`src/rtl/round_rr_arbiter.sv`:
```
// Two-requester round-robin front end for a shared round-half-up stage.
// Results are registered once and tagged with the index of the requester that produced them.
module round_rr_arbiter #(
  parameter int DIN   = 16,
  parameter int NBITS = 4
) (
  input  logic           clk,
  input  logic           rst,
  output logic           din0_ready,
  input  logic           din0_valid,
  input  logic [DIN-1:0] din0_data,
  output logic           din1_ready,
  input  logic           din1_valid,
  input  logic [DIN-1:0] din1_data,
  input  logic           dout_ready,
  output logic           dout_valid,
  output logic [DIN-1:0] dout_data,
  output logic           dout_src
);

  localparam logic [DIN-1:0] HALF      = DIN'(1) << (NBITS - 1);
  localparam logic [DIN-1:0] KEEP_MASK = {DIN{1'b1}} << NBITS;

  logic           prio;
  logic           load_en;
  logic           grant;
  logic           xfer;
  logic [DIN-1:0] sel_data;
  logic [DIN-1:0] rounded;

  // A contended cycle goes to prio; a lone requester always wins.
  always_comb begin
    load_en    = ~dout_valid | dout_ready;
    grant      = (din0_valid & din1_valid) ? prio : din1_valid;
    din0_ready = load_en & din0_valid & ~grant & ~rst;
    din1_ready = load_en & din1_valid & grant & ~rst;
    xfer       = din0_ready | din1_ready;
    sel_data   = grant ? din1_data : din0_data;
    rounded    = (sel_data + HALF) & KEEP_MASK;
  end

  // Draining without a new transfer keeps the old data and source visible.
  always_ff @(posedge clk) begin
    if (rst) begin
      dout_valid <= 1'b0;
      dout_data  <= '0;
      dout_src   <= 1'b0;
      prio       <= 1'b0;
    end else if (xfer) begin
      dout_valid <= 1'b1;
      dout_data  <= rounded;
      dout_src   <= grant;
      prio       <= ~grant;
    end else if (dout_ready) begin
      dout_valid <= 1'b0;
    end
  end

endmodule

```
`config.mk`:
```
export PLATFORM = ihp-sg13g2
export DESIGN_NAME = round_rr_arbiter
export DESIGN_NICKNAME = d
export VERILOG_FILES = /design/src/rtl/round_rr_arbiter.sv
export SDC_FILE = /design/constraint.sdc
export NUM_CORES = 1
export LEC_CHECK = 0
export BUFFER_PORTS_ARGS = -buffer_cell sg13g2_buf_2
export CAP_MARGIN = 20
export CORE_AREA = 25 25 112 115
export DETAILED_ROUTE_END_ITERATION = 10
export DIE_AREA = 0 0 137 140
export SKIP_CTS_REPAIR_TIMING = 1
export SLEW_MARGIN = 20
export SYNTH_ARGS = -nofsm -noshare
export SYNTH_HDL_FRONTEND = slang
export SYNTH_SLANG_ARGS = --single-unit
```
`constraint.sdc`:
```
create_clock -name clk -period 1 [get_ports clk]
set_input_delay 0 -clock clk [delete_from_list [all_inputs] [get_ports clk]]
set_output_delay 0 -clock clk [all_outputs]
set_load 0.01 [all_outputs]
```
==> metrics list, run 1 <==
- Ratio of final minimum period to clock period: 107%
- Largest area contributor in the synthesized netlist: sg13g2_dfrbpq_1
- Summed over all layers, the routed wires come to ~5.7 mm.
- Once detailed placement completed, the half-perimeter wirelength came to 4.67 mm.
* Grt total ovfl: 0
- The later pin in the worst-skew pair is clocked with a latency of 0.19 ns.
- Minimum clock period after layout: between 1 and 1.5 ns
- The design received a total of 0 well taps at floorplan.
- Status: finished, violations left
- TritonCTS clock tree: built
* Clock buffer depth: 2
- The congestion estimate from routability-driven global placement came to 0.517.
- The hold violation total from the final report came to 0.
- For the pin with the worst max-slew slack, the measured transition is 0.187 ns.
- Final setup skew: just under 0.004 ns
- Number of nets in the final layout: 288
- After routing, the total negative slack on setup checks comes to -0.104 ns.
* Core footprint: between 0.007 and 0.008 mm²
- Data arrival, critical path: 1.13 ns
- IR analysis of the VDD net gives a maximum drop of 0.00308 V.
- Input and output buffers added on the ports amount to 46.
- Critical setup path kind: reg -> reg
- Routed WL per cell: 22.7 µm
* Violated checks: negative setup slack
* Cell area reported after detailed placement: approximately 0.0028 mm²
- Setup violations remaining at the end of the flow were counted as 5.
- The max-fanout violation count was 0.
* H-tree depth reported by CTS: 2
- Of the post-synthesis cell area, the dominant cell type holds 33.3%.
- Highest net fanout along the worst path: 5
- Root buffer selected by CTS: sg13g2_buf_4
- STA classifies the critical path endpoint as a register.
* First drt pass iteration count: 4
- Std-Cell Rows: 23
- The area growth from synthesis to layout is 39.0%.
- For this configuration, the core starts out at a cell density of between 20% and 30%.
- Vias in the first global route: 1,345
- Leading post-synthesis cells by cell area: sg13g2_dfrbpq_1 (33%), sg13g2_nand3_1 (7.8%), sg13g2_nand2_1 (7.2%)
- Global routing used under 10% of the available tracks across all layers.
- The finished cells cover 0.00306 mm².
- The post-route netlist has 30.0% of its cells at a drive strength greater than 1.
* Remaining antenna violation count: 0
- Initial drt markers: 44
- CTS saw 15 sinks.
- Sequential cell area fraction in the yosys report: 33.3%
- Based on the critical path, the design can be clocked at up to 0.939 GHz.
- Counting every instance in the synthesized netlist gives about 160.
* First-pass GRT wire length: 8.50 mm
- CP Launch Type: register
- Number of max-capacitance violations reported: 0
- Antenna violations before repair: 0
- Dividing the detail-routed via count by the number of cells gives 5.39.
* Largest net degree at the start of global routing: 9
- Count of pins on the block boundary: 57
- The die covers 0.0192 mm².
* Worst min-delay path class: in -> reg
- Antenna cell count: 0
- The die is between 100 and 150 µm wide.
* Power density of the placed cells: a little over 500 mW/mm²
* Unrepaired setup endpoints after global routing: true
* Cell leakage power: 288 nW
- For this run, the number of Yosys warnings is 1.
* Dominant register cell in the synthesized netlist: sg13g2_dfrbpq_1
- Cell variety after synth: 35
- Final number of max-transition violations: 0
- Register bit count reported by yosys: 15
* Number of clock buffers inserted by TritonCTS: 5
- Number of design rule violations left after detail routing: 0
- Worst setup slack after layout: -0.0655 ns
* Vias post-DR: 1,347
* Clock-pin slew on the worst setup and hold paths: about 0.04 ns
- Data on the critical path is required at its endpoint by 1.07 ns.
- Syn Std Cell Area: 0.00220 mm²
- Synth Area per Inst: 14.0 µm²
- The die is between 100 and 150 µm tall.
- Max transition margin: 92.5%
## sequential cells by signal, summed over array words and instances (netlist names)
name,cells
dout_data,12
dout_src,1
dout_valid,1
prio,1
## stage by stage
| stage | std cells | power, mW | hold slack, ns | worst slack [ns] | util, % |
|---|---|---|---|---|---|
| 2_1_floorplan | 175 | 1.07 | 0.0715 | 0.0222 | - |
| 3_3_place_gp | 233 | 1.22 | 0.149 | -0.00319 | 37.9 |
| 3_5_place_dp | 233 | 1.22 | 0.150 | -0.00722 | 37.9 |
| 4_1_cts | 239 | 1.55 | -0.0472 | -0.0691 | 38.9 |
| 5_1_grt | 250 | 1.66 | 0.0687 | -0.116 | 40.8 |
| 6_report | 250 | 1.57 | 0.0626 | -0.0655 | 40.8 |
## cells in the final DEF (no fill, tap or decap), types with 2 or more instances in the layout
master           instances
sg13g2_nand2_1          22
sg13g2_inv_1             4
sg13g2_nand3_1          19
sg13g2_xor2_1            6
sg13g2_buf_8             3
sg13g2_or3_1             4
sg13g2_buf_4             6
sg13g2_nand4_1           3
sg13g2_buf_2            52
sg13g2_nor2_1            5
sg13g2_buf_1            24
sg13g2_and4_1            3
sg13g2_a22oi_1           2
sg13g2_mux2_1            4
sg13g2_nand3b_1          6
sg13g2_o21ai_1          16
sg13g2_nor2b_2           2
sg13g2_tiehi            15
sg13g2_xnor2_1           8
sg13g2_nor3_2            2
sg13g2_dfrbpq_1         14
sg13g2_a21oi_1          10
sg13g2_tielo             4
## cell type report
class,instances,area [µm²]
Clock buffer,5,72.6
Clock inverter,1,5.44
Fill cell,510,4450
Inverter,4,23.6
Multi-Input combinational cell,125,1340
Sequential cell,15,737
Tie cell,19,138
Timing Repair Buffer,81,748
## layer usage
layer / GRT usage (%) / vias to the layer above / wire length, µm
Metal5: 0 / - / 1
Metal4: 0 / 2 / 81
Metal3: 6.22 / 15 / 2530
Metal2: 10.3 / 603 / 3060
Metal1: - / 727 / -
## where the power goes
group          switching, mW  internal, mW  total [mW]
Sequential            0.0148         0.873       0.888
Combinational          0.178         0.170       0.349
Clock                  0.147         0.186       0.333
Total                  0.340          1.23        1.57
## synth_stat cells (all sizes together), types with 5 or more instances
cell type,instances
xor2,6
xnor2,8
nand2,23
mux2,5
dfrbpq,15
or3,5
a21oi,11
nand3b,6
buf,12
nor2,6
nand3,19
o21ai,16
## logic make-up (layout without fill, tap and decap cells)
kind of cell / count (synthesis) / in the layout / share of synthesized area, %
other: 2 / 19 / 0.658
muxes: 5 / 5 / 4.20
AOI/OAI and AO/OA: 30 / 30 / 12.8
buffers and inverters: 16 / 91 / 6.75
and+or+nand+nor: 76 / 76 / 33.1
xor gates and xnor gates: 14 / 14 / 9.22
DFF: 15 / 15 / 33.3
## critical path, cell delays in order, from the launching register on
cell and delay (ns):
sg13g2_dfrbpq_2 0.19, sg13g2_nand2b_2 0.14, sg13g2_buf_2 0.10, sg13g2_nand2_2 0.06, sg13g2_buf_1 0.09, sg13g2_mux2_2 0.19, sg13g2_or3_1 0.15, sg13g2_nand3_1 0.03
## worst paths after layout
path                            slack [ns]             to    startpoint  cells past startpoint
worst max register to register       -0.07  dout_data[15]          prio                      7
worst max-delay path                 -0.07  dout_data[15]          prio                      7
worst min register to register        0.30   dout_data[5]  dout_data[5]                      2
worst min-delay path                  0.06           prio    din0_valid                      3
Note: power is estimated with default switching activity, not from simulation.
==> inputs of run 2 (changes only) <==
--- a/config.mk
+++ b/config.mk
@@ -10,6 +10,7 @@
 export CORE_AREA = 25 25 112 115
 export DETAILED_ROUTE_END_ITERATION = 10
 export DIE_AREA = 0 0 137 140
+export SETUP_SLACK_MARGIN = 0.4
 export SKIP_CTS_REPAIR_TIMING = 1
 export SLEW_MARGIN = 20
 export SYNTH_ARGS = -nofsm -noshare
==> run 2 against run 1 <==
  * The run now ends clean
  * Hold slack got worse by 0.0039 ns
  * Critical path depth unchanged
  * Register-to-register slack improved by 0.07 ns
  * Die area is the same
  * Via count shrank 3.5%
  * First-iteration DRC count is 110% higher
  * Final cell count is the same
  * Wire length about the same
  * Highest routed layer is now Metal4
  * Sequential power about the same
  * Maximum frequency rose by 6.9%
  * Total power is 2.9% higher
  * Count of clock-buffer cells in the layout is 2 higher
==> metrics list, run 2 (synthesis results as in run 1) <==
- Minimum clock period after layout: between 0.9 and 1 ns
- Transition time at the pin with the least slew margin: 0.159 ns
- Category of the worst setup path capture point: register
- Remaining antenna violation count: 0
- Together, buffers and inverters on the worst path number 2.
* TritonCTS sink count: 15
- First drt pass iteration count: 4
- Cell leakage power: 285 nW
- Grt total ovfl: 0
* Most used cells in the layout excluding fill and tap cells: sg13g2_buf_2 (53), sg13g2_buf_1 (22), sg13g2_nand3_1 (19), sg13g2_nand2_1 (18), sg13g2_o21ai_1 (16)
- Capturing point of the worst reg2reg path: dout_data[11]
* Floorplan die height: ~140 µm
- Once the floorplan was initialized, standard cells occupied 29.3% of the core.
* Largest net degree at the start of global routing: 9
- Number of max-fanout violations in the final report: 0
- CP Launch Type: register
* Share of post-route cells with drive strength above 1: 32.0%
* Ratio of final minimum period to clock period: 99.7%
* Worst setup slack after layout: 0.00347 ns
- Compared with the post-synthesis result, the final layout area differs by 40.2%.
- The clock reaches the later pin of the worst-skew pair after 0.19 ns.
* Vias post-DR: 1,300
- Measured in cells, the most critical reg-to-reg path has a length of 7.
* Vias in the first global route: 1,281
- Metal4 Wirelength: 68 µm
- Number of tap cells inserted: 0
* Clock buffer depth: 2
- The largest individual stage delay along the critical path comes from the cell sg13g2_dfrbpq_1.
- Wl on Metal2: 3.14 mm
* Post-DR vias/cell: 5.20
* Flip-flop count of the largest register after layout: 12
- Register bank with the most flops: dout_data
* First-pass GRT wire length: 8.52 mm
* Final Hold Vio Count: 0
- The die covers 0.0192 mm².
- Metal3 routed WL: 2.46 mm
- Cell area reported after detailed placement: roughly 0.0028 mm²
* Count of pins on the block boundary: 57
- Counting the buffers created by CTS gives 5.
* Routed WL per cell: roughly 23 µm
- Max frequency: between 1 and 1.5 GHz
- The tree is rooted in a sg13g2_buf_4.
- Across the VDD grid, the largest voltage drop is about 0.0040 V.
* Number of design rule violations left after detail routing: 0
* Overall routing resource usage: around 4.0%
* Highest net fanout along the worst path: 4
- Routability-driven placement finished with a final weighted congestion of 0.518.
- Number of nets in the final layout: 286
- In this run the tool buffered the top-level ports with 46 buffer cells.
- The first routing iteration left 92 violations.
- Metal2 capacity usage during global routing: 10.2%
* Status: complete, no violations
* Core footprint: 0.00751 mm²
* Worst path cell trace: buf_2 > nor2b_2 > buf_1 > o21ai_1 > o21ai_1 > mux2_1 > a21oi_1
- Overall power consumption after layout is estimated at 1.62 mW.
- The worst hold path belongs to the class in -> reg.
* Antenna cell count: 0
- In the final layout, flip-flops and latches occupy approximately 740 µm².
* Endpoint of the worst hold path: prio
* Width of the die: 137 µm
- Counting the fill cells in the layout gives 515.
* Area of combinational cells with multiple inputs: 0.00135 mm²
- Non-Filler Instances: 250
- The clock arrives with 0.00953 ns of skew.
- The HPWL after detailed placement is approximately 4.7 mm.
- Count of cells along the worst hold path: 3
- Unrepaired setup endpoints after global routing: true
- Data arrival, critical path: 1.07 ns
- Worst endpoint required time: 1.07 ns
* Setup slack after placement: 0.0135 ns
- Setup slack on the worst reg-to-reg path comes out at between 0.003 and 0.004 ns.
- Clock-pin slew on the worst setup and hold paths: approximately 0.04 ns
- Routing usage on Metal3: 6.40%
- Number of max-capacitance violations reported: 0
- Cell occurring most often along the worst timing path: sg13g2_o21ai_1
* Crit-path leading delay family: compound AO/OA/AOI/OAI gates
- The H-tree was split into 2 levels.
- In this run, placement finished with an instance count of around 230.
- Critical setup path kind: reg -> reg
- Leaving out fill and tap cells, the most frequent cell in the layout is sg13g2_buf_2.
* Max transition margin: 93.6%
* Final cell area excluding filler cells: 0.00309 mm²
- Final number of max-transition violations: 0
* Total wirelength of the detailed-routed design: 5.67 mm
- The number of antenna violations at the first check in global routing was 0.
- Global routing used 0% of the available Metal4 tracks.
- Setup violations remaining at the end of the flow were counted as 0.
- Std-Cell Rows: 23
- GRT Max-Usage Layer: Metal2
- TritonCTS clock tree: built
- Dividing total power by cell area gives a power density of 523 mW/mm².
* Hold path start: din0_valid
* Launching point of the worst reg2reg path: prio
- On the worst path, the slowest cell contributes a delay of 0.18 ns.
- Cells fill 41.2% of the core in the end.
[run 2: area by class of cell]
class	instances	share of cell area [%]
multi-input cells	125	43.6
repair buffers	79	24.3
flip-flops and latches	15	23.8
tie cells	19	4.46
clock buffers	7	2.82
inverters	4	0.822
clock inverters	1	0.176
[run 2: how the worst max path moves through the flow]
stage,start,end,slack [ns],cells after the start
CTS,prio,din1_ready,-0.06,6
detailed placement,prio,dout_data[15],0.01,6
finish,prio,dout_data[11],0.003,7
global placement,prio,dout_data[15],0.01,6
global route,prio,dout_data[11],-0.07,7
floorplan,dout_valid,dout_data[11],0.05,6
[run 2: tightest hold or removal path: cells and delay by family]
family	cells	cell delay, ns
buf+inv	1	0.08
compound gates	1	0.07
simple gates	1	0.06
[run 2: through the flow]
stage	setup TNS (ns)	hold slack, ns
global placement	0	0.199
global route	-0.390	0.0595
detailed placement	0	0.200
finish	0	0.0588
CTS	-0.112	-0.00829
floorplan	0	0.0715
[run 2: report_power, final]
group / switching, mW / internal [mW] / total (mW)
sequential: 0.0146 / 0.873 / 0.887
clock: 0.164 / 0.209 / 0.372
combinational: 0.180 / 0.176 / 0.356
total: 0.358 / 1.26 / 1.62
[run 2: layer usage]
layer | up-vias | share of wire [%]
Metal1 | 727 | -
Metal2 | 560 | 55
Metal3 | 13 | 43
Metal4 | 0 | 1.2
Metal5 | - | 0
==> inputs of run 3 (changes only) <==
--- a/config.mk
+++ b/config.mk
@@ -7,9 +7,11 @@
 export LEC_CHECK = 0
 export BUFFER_PORTS_ARGS = -buffer_cell sg13g2_buf_2
 export CAP_MARGIN = 20
-export CORE_AREA = 25 25 112 115
+export CORE_AREA = 24 24 111 114
+export CTS_BUF_LIST = sg13g2_buf_4 sg13g2_buf_8 sg13g2_buf_16
 export DETAILED_ROUTE_END_ITERATION = 10
-export DIE_AREA = 0 0 137 140
+export DIE_AREA = 0 0 135 138
+export RECOVER_POWER = 50
 export SETUP_SLACK_MARGIN = 0.4
 export SKIP_CTS_REPAIR_TIMING = 1
 export SLEW_MARGIN = 20
==> run 3 against run 2 <==
  * The run now ends with negative setup slack unresolved
  * Global-route usage fell by 0.058 points
  * Final cell count decreased by 1.6%
  * Count of clock-buffer cells in the layout down 2
  * Maximum frequency down 1.5%
  * Utilization fell by 0.92 points
  * Critical path depth is the same
  * Clock skew is 0.0011 ns lower
  * Sequential power barely moved
  * Cell area is 1.7% lower
  * Critical path type unchanged
  * Largest power group unchanged
==> metrics list, run 3 (synthesis results as in run 1) <==
- TritonCTS clock tree: built
- Vias post-DR: 1,337
- Worst setup slack after layout: -0.0119 ns
- Post-DR vias/cell: 5.43
* First-pass GRT wire length: just over 8 mm
* Final setup TNS: -0.0119 ns
- Worst path cell trace: buf_2 > nor2b_2 > buf_1 > o21ai_1 > o21ai_1 > mux2_1 > a21oi_1
- Number of clock buffers inserted by TritonCTS: 5
- Global placement routability congestion: 0.518
* Number of max-fanout violations in the final report: 0
- The most numerous cell type found on the critical path is sg13g2_o21ai_1.
* Count of final setup violators: 1
- TritonCTS sink count: 15
- The clock reaches the later pin of the worst-skew pair after 0.19 ns.
- The register with the most flip-flops in the layout has 12 of them.
- The number of buffers and inverters on the critical path is 2.
- No sink is reached through more buffers than the 2 on the longest clock path.
- Width of the die: 135 µm
* Ratio of final minimum period to clock period: 101%
* Data arrival, critical path: approximately 1.1 ns
- Combinational cells account for roughly 22% of the total power.
- Across the routed clock network, the largest skew measured is 0.00847 ns.
- In the final layout, the share of cells above drive strength 1 is 27.6%.
- 0 antenna diodes ended up in the layout.
* Initial drt markers: 56
- After detailed routing, the average wire length per cell comes to about 23 µm.
* Largest net degree at the start of global routing: 9
* Vias in the first global route: 1,287
- Leaving out fill and tap cells, the most frequent cell in the layout is sg13g2_buf_2.
- Floorplan die height: 138 µm
- Cell-internal power: between 1 and 1.5 mW
- Critical setup path kind: reg -> reg
- Sequential group share of total power: approximately 56%
* Worst min-delay path class: in -> reg
- Antenna violations before repair: 0
- Clock-pin slew on the worst setup and hold paths: 0.04 ns
- Across the VDD grid, the largest voltage drop is 0.00366 V.
* Cell leakage power: ~300 nW
- The startpoint identified for the worst register-to-register timing path is prio.
- Crit-path leading delay family: compound AO/OA/AOI/OAI gates
- The die covers 0.0186 mm².
- Max frequency: a little under 1 GHz
- In the layout the commonest cells are sg13g2_buf_2 (39), sg13g2_buf_1 (30), sg13g2_nand3_1 (19), sg13g2_nand2_1 (17), sg13g2_o21ai_1 (16).
* Violated checks: negative setup slack
- The area growth from synthesis to layout is 37.9%.
- Minimum clock period after layout: 1.01 ns
- Worst endpoint required time: 1.07 ns
* CP Launch Type: register
- Total power: approximately 1.6 mW
- Number of tap cells inserted: 0
- Remaining antenna violation count: 0
- Switching power share of the total: 22.9%
- Root buffer selected by CTS: sg13g2_buf_4
* Transition time at the pin with the least slew margin: 0.167 ns
- Switching component of the power: 365 µW
- STA classifies the critical path endpoint as a register.
* Hpwl dp: 4.68 mm
* Clock network fraction of design power: between 20% and 30%
- For this design the top-level I/O count stands at 57.
* Grt total ovfl: 0
- Number of inserted filler cells in the final layout: approximately 500
- H-tree depth reported by CTS: 2
* Non-Filler Instances: 246
- Final number of max-transition violations: 0
* Power density of the placed cells: 524 mW/mm²
- Master of the slowest instance on the critical path: sg13g2_dfrbpq_1
* Launching instance or port of the critical path: prio
- Max transition margin: 93.3%
- The first detailed-routing pass ran for 4 iterations.
- Number of nets in the final layout: around 280
- Highest net fanout along the worst path: 5
- Wires add up to 5.65 mm.
- Unrepaired setup endpoints after global routing: true
- The worst hold path begins at din0_valid.
- For this configuration, the core starts out at a cell density of 29.2%.
- The tool flagged a number of max-cap violations equal to 0.
- Number of design rule violations left after detail routing: 0
- End-of-flow core utilization: 40.2%
- Including well taps, the total number of placed cells is 232.
- The floorplan has 23 rows.
- Overall routing resource usage: 3.98%
- Highest cell delay on the worst timing path: 0.18 ns
- After floorplanning, the core was sized to cover between 0.007 and 0.008 mm².
- The hold violation total from the final report was 0.
- Port buffering added 46 buffers.
- Counting flops per register, the top entry is dout_data.
- Status: finished, violations left
-- run 3: cell count changes in the layout (fill, tap and decap cells not counted), sizes merged --
cell         previous run  this run
inv                     5         7
buf                    85        80
dlygate4sd3             1         0
-- run 3: power by group through the flow --
stage / Clock (mW) / Sequential, mW / Combinational, mW
2_1_floorplan: 0 / 0.905 / 0.172
3_5_place_dp: 0 / 0.897 / 0.314
4_1_cts: 0.374 / 0.888 / 0.315
5_1_grt: 0.402 / 0.891 / 0.380
3_3_place_gp: 0 / 0.896 / 0.311
6_report: 0.363 / 0.887 / 0.343
-- run 3: routing by layer --
layer   vias to the layer above  GRT usage [%]  routed length, µm
Metal1                      718              -                  -
Metal2                      591           9.85               3070
Metal3                       28           6.41               2510
Metal4                        0              0                 69
Metal5                        -              0                  0
-- run 3: area by class of cell --
class | instances | area, µm² | share of cell area, %
clock buffer | 5 | 72.6 | 2.39
multi-input combinational | 125 | 1360 | 44.7
sequential | 15 | 737 | 24.2
clock inverter | 3 | 16.3 | 0.537
timing repair buffer | 75 | 695 | 22.9
tie | 19 | 138 | 4.54
inverter | 4 | 23.6 | 0.776
-- run 3: path summary, 6_finish.rpt --
| path | to | slack, ns | cells past startpoint |
|---|---|---|---|
| setup / recovery | dout_data[11] | -0.01 | 7 |
| hold / removal | prio | 0.04 | 3 |
| setup reg to reg | dout_data[11] | -0.01 | 7 |
| hold reg to reg | dout_data[12] | 0.30 | 2 |
-- run 3: per-stage QoR --
step | setup slack, ns | hold WS (ns) | area, µm²
final | -0.0119 | 0.0377 | 3040
after floorplan | 0.0474 | 0.0715 | 2350
after global routing | -0.0604 | 0.0489 | 3040
after detailed placement | -0.00692 | 0.242 | 2820
after CTS | -0.0922 | 0.0387 | 2910
after global placement | 0.0171 | 0.241 | 2820
-- run 3: tightest hold or removal path: stages --
cell and delay (ns):
sg13g2_buf_2 0.09, sg13g2_nand2_2 0.04, sg13g2_a221oi_1 0.06
